## config.mk

```make
export PLATFORM = asap7
export DESIGN_NAME = psi_input_collector
export DESIGN_NICKNAME = d
export VERILOG_FILES = /design/src/rtl/psi_input_collector.sv
export SDC_FILE = /design/constraint.sdc
export NUM_CORES = 2
export LEC_CHECK = 0
export BUFFER_PORTS_ARGS = -buffer_cell BUFx4_ASAP7_75t_R
export CORE_ASPECT_RATIO = 1.75
export CORE_MARGIN = 1.5
export CORE_UTILIZATION = 50
export CORNER = BC
export DETAILED_ROUTE_END_ITERATION = 8
export PLACE_DENSITY = 0.74
export SETUP_SLACK_MARGIN = 5.0
export SLEW_MARGIN = 25
export SYNTH_ARGS = -nofsm -noshare
export SYNTH_HDL_FRONTEND = slang
export SYNTH_SLANG_ARGS = --single-unit
```

## constraint.sdc

```tcl
# times in ps, capacitances in fF
create_clock -name clk -period 7570 [get_ports clk]
set_input_delay 757 -clock clk [delete_from_list [all_inputs] [get_ports clk]]
set_output_delay 757 -clock clk [all_outputs]
set_load 1 [all_outputs]
```

## src/rtl/psi_input_collector.sv

```systemverilog
// psi_input_collector
// Collects N private sets of K unsigned W-bit elements, one element per
// accepted beat, checks each set is strictly ascending and exactly K long,
// and packs them into the flat vector consumed by the PSI core.
//
// Handshake rules, for both streams:
//   A beat transfers on a rising clock edge where valid and ready are both 1.
//   in_ready and out_valid depend only on registered state (and rst), never
//   on in_valid/out_ready, so there is no combinational path across the
//   stage. Inputs are ignored while their valid is low.
//
// Packing: party p element k sits at p_input[(p*K+k)*W +: W].

module psi_input_collector #(
  parameter int W = 32,
  parameter int K = 10,
  parameter int N = 4
) (
  input  logic                              clk,
  input  logic                              rst,
  input  logic                              in_valid,
  output logic                              in_ready,
  input  logic [W-1:0]                      in_data,
  input  logic                              in_last,
  input  logic                              flush,
  output logic [W*K*N-1:0]                  p_input,
  output logic                              out_valid,
  input  logic                              out_ready,
  output logic                              out_error,
  output logic [1:0]                        err_code,
  output logic [((N > 1) ? $clog2(N) : 1)-1:0] party_idx,
  output logic [1:0]                        dbg_state
);

  localparam int CW = (K > 1) ? $clog2(K) : 1;
  localparam int PW = (N > 1) ? $clog2(N) : 1;
  localparam logic [CW-1:0] CNT_LAST  = CW'(K - 1);
  localparam logic [PW-1:0] PIDX_LAST = PW'(N - 1);

  localparam logic [1:0] E_NONE  = 2'd0;
  localparam logic [1:0] E_ORDER = 2'd1;
  localparam logic [1:0] E_SHORT = 2'd2;
  localparam logic [1:0] E_LONG  = 2'd3;

  typedef enum logic [1:0] {
    S_LOAD = 2'd0,
    S_FULL = 2'd1,
    S_ERR  = 2'd2
  } state_t;

  state_t        state, state_n;
  logic [CW-1:0] elem_cnt, elem_cnt_n;
  logic [PW-1:0] party_n;
  logic [W-1:0]  prev, prev_n;
  logic [1:0]    err_n;
  logic          wr_en;
  logic          accept;

  // Stream-facing status decoded from the state register only.
  assign in_ready  = (state == S_LOAD) && !rst;
  assign out_valid = (state == S_FULL);
  assign out_error = (state == S_ERR);
  assign dbg_state = state;
  assign accept    = in_valid && in_ready;

  // Next-state logic: per-element order/length checks while loading,
  // output handshake while full; flush overrides everything.
  always_comb begin
    state_n    = state;
    elem_cnt_n = elem_cnt;
    party_n    = party_idx;
    prev_n     = prev;
    err_n      = err_code;
    wr_en      = 1'b0;

    case (state)
      S_LOAD: begin
        if (accept) begin
          if ((elem_cnt != '0) && (in_data <= prev)) begin
            // Duplicates count as order errors; the element is dropped.
            err_n   = E_ORDER;
            state_n = S_ERR;
          end else if (in_last && (elem_cnt < CNT_LAST)) begin
            err_n   = E_SHORT;
            state_n = S_ERR;
          end else if ((elem_cnt == CNT_LAST) && !in_last) begin
            err_n   = E_LONG;
            state_n = S_ERR;
          end else begin
            wr_en  = 1'b1;
            prev_n = in_data;
            if (elem_cnt == CNT_LAST) begin
              // Next party starts fresh: elem_cnt==0 skips the order check.
              elem_cnt_n = '0;
              if (party_idx == PIDX_LAST) begin
                party_n = '0;
                state_n = S_FULL;
              end else begin
                party_n = party_idx + 1'b1;
              end
            end else begin
              elem_cnt_n = elem_cnt + 1'b1;
            end
          end
        end
      end
      S_FULL: begin
        if (out_ready) begin
          state_n    = S_LOAD;
          elem_cnt_n = '0;
          party_n    = '0;
          prev_n     = '0;
        end
      end
      S_ERR: begin
        state_n = S_ERR;
      end
      default: begin
        state_n = S_LOAD;
      end
    endcase

    // Abort wins over a same-cycle accept or output handshake.
    if (flush) begin
      state_n    = S_LOAD;
      elem_cnt_n = '0;
      party_n    = '0;
      prev_n     = '0;
      err_n      = E_NONE;
      wr_en      = 1'b0;
    end
  end

  // Control registers: state, counters, last accepted element, error code.
  always_ff @(posedge clk or posedge rst) begin
    if (rst) begin
      state     <= S_LOAD;
      elem_cnt  <= '0;
      party_idx <= '0;
      prev      <= '0;
      err_code  <= E_NONE;
    end else begin
      state     <= state_n;
      elem_cnt  <= elem_cnt_n;
      party_idx <= party_n;
      prev      <= prev_n;
      err_code  <= err_n;
    end
  end

  // Packed set storage: one slot written per good accept, otherwise held
  // (including across flush and the next load, which overwrites in place).
  always_ff @(posedge clk or posedge rst) begin
    if (rst) begin
      p_input <= '0;
    end else begin
      for (int p = 0; p < N; p++) begin
        for (int k = 0; k < K; k++) begin
          if (wr_en && (party_idx == PW'(p)) && (elem_cnt == CW'(k))) begin
            p_input[(p*K+k)*W +: W] <= in_data;
          end
        end
      end
    end
  end

endmodule

```

# After elaboration in Yosys (flattened, before gate mapping)
# Cells that the tools add are included.
[word_totals]
ff_bits = 1322
input_bits = 38
output_inout_bits = 1289
elab_cells = 178
[classes]
n_addsub = 2
order_cmp = 2
n_eq_ne = 22
mux = 44
reduce_logical = 63
[ops]
columns = ["cell", "count"]
rows = [
  ["2-to-1 mux 32 bit", 6],
  ["one-hot mux 32 bit (2 select lines)", 1],
  ["logical AND 1 bit", 49],
  ["2-to-1 mux 2 bit", 21],
  ["<= comparator 32 bit", 1],
  ["2-to-1 mux 4 bit", 7],
  ["== test 4 x 3 -> 1 bit, second input constant", 4],
  ["inequality test 3 bit, second input constant", 4],
  ["inequality test 6 x 2 -> 1 bit, second input constant", 2],
  ["== test 4 x 2 -> 1 bit, second input constant", 2],
  ["== test 4 bit, second input constant", 2],
  ["one-hot mux 4 bit (2 select lines)", 1],
  ["nonzero test 4 bit", 2],
  ["AND reduction 7 bit", 1],
  ["== test 2 bit, second input constant", 3],
  ["2-to-1 mux 1 bit", 6],
  ["inequality test 3 x 2 -> 1 bit, second input constant", 2],
  ["one-hot mux 2 bit (3 select lines)", 1],
  ["AND reduction 6 bit", 1],
  ["adder 4 x 1 -> 4 bit, second input constant", 1],
  ["== test 2 x 1 -> 1 bit, second input constant", 2],
  ["== test 4 x 1 -> 1 bit, second input constant", 1],
  ["logical NOT 2 bit", 2],
  ["logical NOT 4 bit", 1],
  ["8 further kinds", 10],
]

# Logic depth before layout (Yosys ltp)
[depth]
depth_word = 10
depth_mapped = 12
ltp_nobuf = 8

# Least setup slack after synthesis
# OpenSTA, ideal clock, no wires.
[synth_timing]
path_kind = "input to output"
startpoint = "input rst"
endpoint = "output in_ready"
t_arrival_ps = 769.3
required_time_ps = 6813.0
path_slack_ps = 6043.7
cell_stages = 1
n_path_buf = 0
path_cell_list = "NOR2x1"
[synth_between]
elab_chain_cells = 2
[synth_lines]
columns = ["element", "line_no", "text"]
rows = [
  ["start, declared", "20", "input logic rst,"],
  ["logical NOT 1 bit (no line)", "--", ""],
  ["logical AND 1 bit", "60", "assign in_ready = (state == S_LOAD) && !rst;"],
  ["end, declared", "22", "output logic in_ready,"],
]
# No other way between the ends.

# Worst setup path after layout
# Ends and elaborated chain as after synthesis.

==> out/metrics.yaml <==
outcome: "finished with violations"
violations: "max-slew violations"
routed_via_density: 8.76
use_m3_pct: 33.5
yosysMostFrequentCell: "INVx1"
vias: 78000
tightest_slew_ps: 337
die-area_um2: 2150
end_kind: "primary output"
cts_sinks: 1322
m4_usage_pct: 12.3
power_density_nw_per_um2: 456
cts_made_buffers: 59
reg2reg_from: "elem_cnt[1]"
hold_class: "register to register"
synth-main-ff-cell: "DFFASRHQNx1"
die_h_um: 60.3
cts-resized-gates: 0
grt_start_max_net_pins: 183
cp-start-kind: "input pin"
synthTopCellsByCount: "INVx1 (1337), DFFASRHQNx1 (1322), AND4x1 (665)"
antenna_cells: 0
synth_top_area_cell: "DFFASRHQNx1"
layout-drive-gt1-share_pct: 27.0
worstSetupPathType: "input pin to primary output"
dp_hpwl_um: 21800
drt-pass1-iter-count: 7
layout.cells.non_filler: 8904
track_usage_pct: 17.8
cts-root-buf: "BUFx16f"
max-vdd-ir-drop_mv: 0.604
drt_wl_total_um: 33600
num_rows: 211
setup_tns_ps: 0
synth-seq-cells: 1322
period_needed_ps: 1584
synth-seq-area-share_pct: 53.4
maxSlewHeadroom_pct: -5.39
ioPinCount: 1327
synth_cell_types: 40
clock_latency_ps: 82
syn_area_per_cell_um2: 0.149
drt_iter0_drc: 2837
top_usage_layer: "M2"
synthCells: 6295
cp-startpoint: "rst"
start_util_pct: 50.3
fin_ws_ps: 5986
synth.yosys.warnings: 1
cap_viol_max_count: 0
crit_arrival_ps: 827
setup_viol: 0
grt_pass1_vias: 63400
rsz0062_at_grt: "no"
gp_congestion: 0.591
remaining_drc_errors: 0
grt_first_pass_wirelength_um: 46100
period_share_pct: 20.9
hold_ws_ps: 39.3
clk_pin_slew_ps: 15
worstPathRequired_ps: 6813
synth_area_leaders: "DFFASRHQNx1 (53%), AOI21x1 (8.0%), OR5x1 (8.0%), AND4x1 (7.2%), OA21x2 (7.0%)"
p_leak_nw: 707
coreArea_um2: 1860
final_nets: 8370
yosys.area.top_type_share_pct: 53.4
fin_worst_skew_ps: 12.4
total_power_mw: 0.516
hold_violations: 0
grt_overflow: 0
ys_async_sr_fraction_pct: 100
post-place-cells: 8770
cts_tree: "built"
routedWlPerCell_um: 3.77
m2_usage_pct: 40.1
clk_path_buf_depth: 3
crit_fanout: 4
min_from: "p_input[686]"
htreeDepth: 2
max_freq_ghz: 0.631
postRouteAntennaNets: 0
postCtsHoldBufs: 0
die_w_um: 35.7
cts_setup_buffers: 0
drv_slew: 58
port_buffers: 1326
areaGrowthSynthToFinish_pct: 20.6
netlist_area_um2: 938
dp_slack_ps: 5986
## layer usage
| layer | up-vias | routed length, um |
|---|---|---|
| M1 | 24400 | - |
| M3 | 10100 | 15300 |
| M7 | - | 5 |
| M2 | 42600 | 9130 |
| M5 | 37 | 887 |
| M6 | 3 | 34 |
| M4 | 900 | 8210 |
## report_power, final
| part | leakage (nW) | total [mW] | switching [mW] | internal, mW |
|---|---|---|---|---|
| Sequential | 151 | 0.213 | 0.00731 | 0.205 |
| Combinational | 523 | 0.0892 | 0.0570 | 0.0317 |
| Clock | 31.9 | 0.214 | 0.0936 | 0.120 |
## layout by cell type (no fill, tap or decap), types with 8 or more instances in the layout
| master | n |
|---|---|
| BUFx6f | 30 |
| BUFx16f | 22 |
| OA21x2 | 644 |
| AOI21x1 | 644 |
| DFFASRHQNx1 | 1322 |
| TIEHIx1 | 1322 |
| AO21x1 | 14 |
| XOR2x1 | 11 |
| NOR2x1 | 24 |
| AND3x1 | 9 |
| BUFx10 | 11 |
| BUFx24 | 56 |
| XOR2x2 | 14 |
| AND2x2 | 15 |
| BUFx8 | 13 |
| BUFx4 | 1326 |
| OR4x1 | 50 |
| BUFx2 | 10 |
| OAI21x1 | 35 |
| BUFx3 | 57 |
| AO221x1 | 8 |
| OA211x2 | 12 |
| NAND2x1 | 12 |
| AND4x1 | 665 |
| OR5x1 | 640 |
| INVx1 | 1336 |
## state kept, by name (all words and copies together) (netlist names)
name       count
elem_cnt       4
dbg_state      2
party_idx      2
p_input     1280
err_code       2
prev          32
## cells by family (layout without fill, tap and decap cells)
logic type,Yosys count,count (layout),share of synthesized area [%]
adder cells (fa/ha/maj),4,4,0.0560
AND/OR/NAND/NOR,1444,1444,16.6
other,1,1322,0.00466
buffers and inverters,2123,2883,13.3
flip-flops,1322,1322,53.4
XOR/XNOR,25,25,0.445
AO/OA/AOI/OAI,1376,1376,16.2
## metrics by stage
stage	utilization (%)	cell area [um^2]
floorplan	-	996
global route	60.7	1130
CTS	60.2	1120
global placement	58.5	1090
detailed placement	58.5	1090
finish	60.7	1130
## area by class of cell
type / count / area (um^2)
sequential: 1322 / 501
clock buffer: 89 / 30.3
fill: 9406 / 733
inverter: 1337 / 58.5
clock inverter: 16 / 2.54
tap: 528 / 15.4
timing repair buffer: 1441 / 152
tie: 1322 / 57.8
multi-input combinational: 2849 / 313
## final timing paths
| check | depth (start not counted) | end | slack [ps] |
|---|---|---|---|
| max in group asynchronous | 5 | p_input[1056] | 6530 |
| worst max register to register | 10 | p_input[914] | 6970 |
| worst min register to register | 1 | p_input[686] | 39 |
| min in group asynchronous | 2 | p_input[771] | 713 |
| worst max-delay path | 3 | in_ready | 5986 |
| worst min-delay path | 1 | p_input[686] | 39 |
## critical path: stages
cell and delay (ps):
BUFx4 19, NOR2x1 20, BUFx4 26
Note: power is estimated with default switching activity, not from simulation.
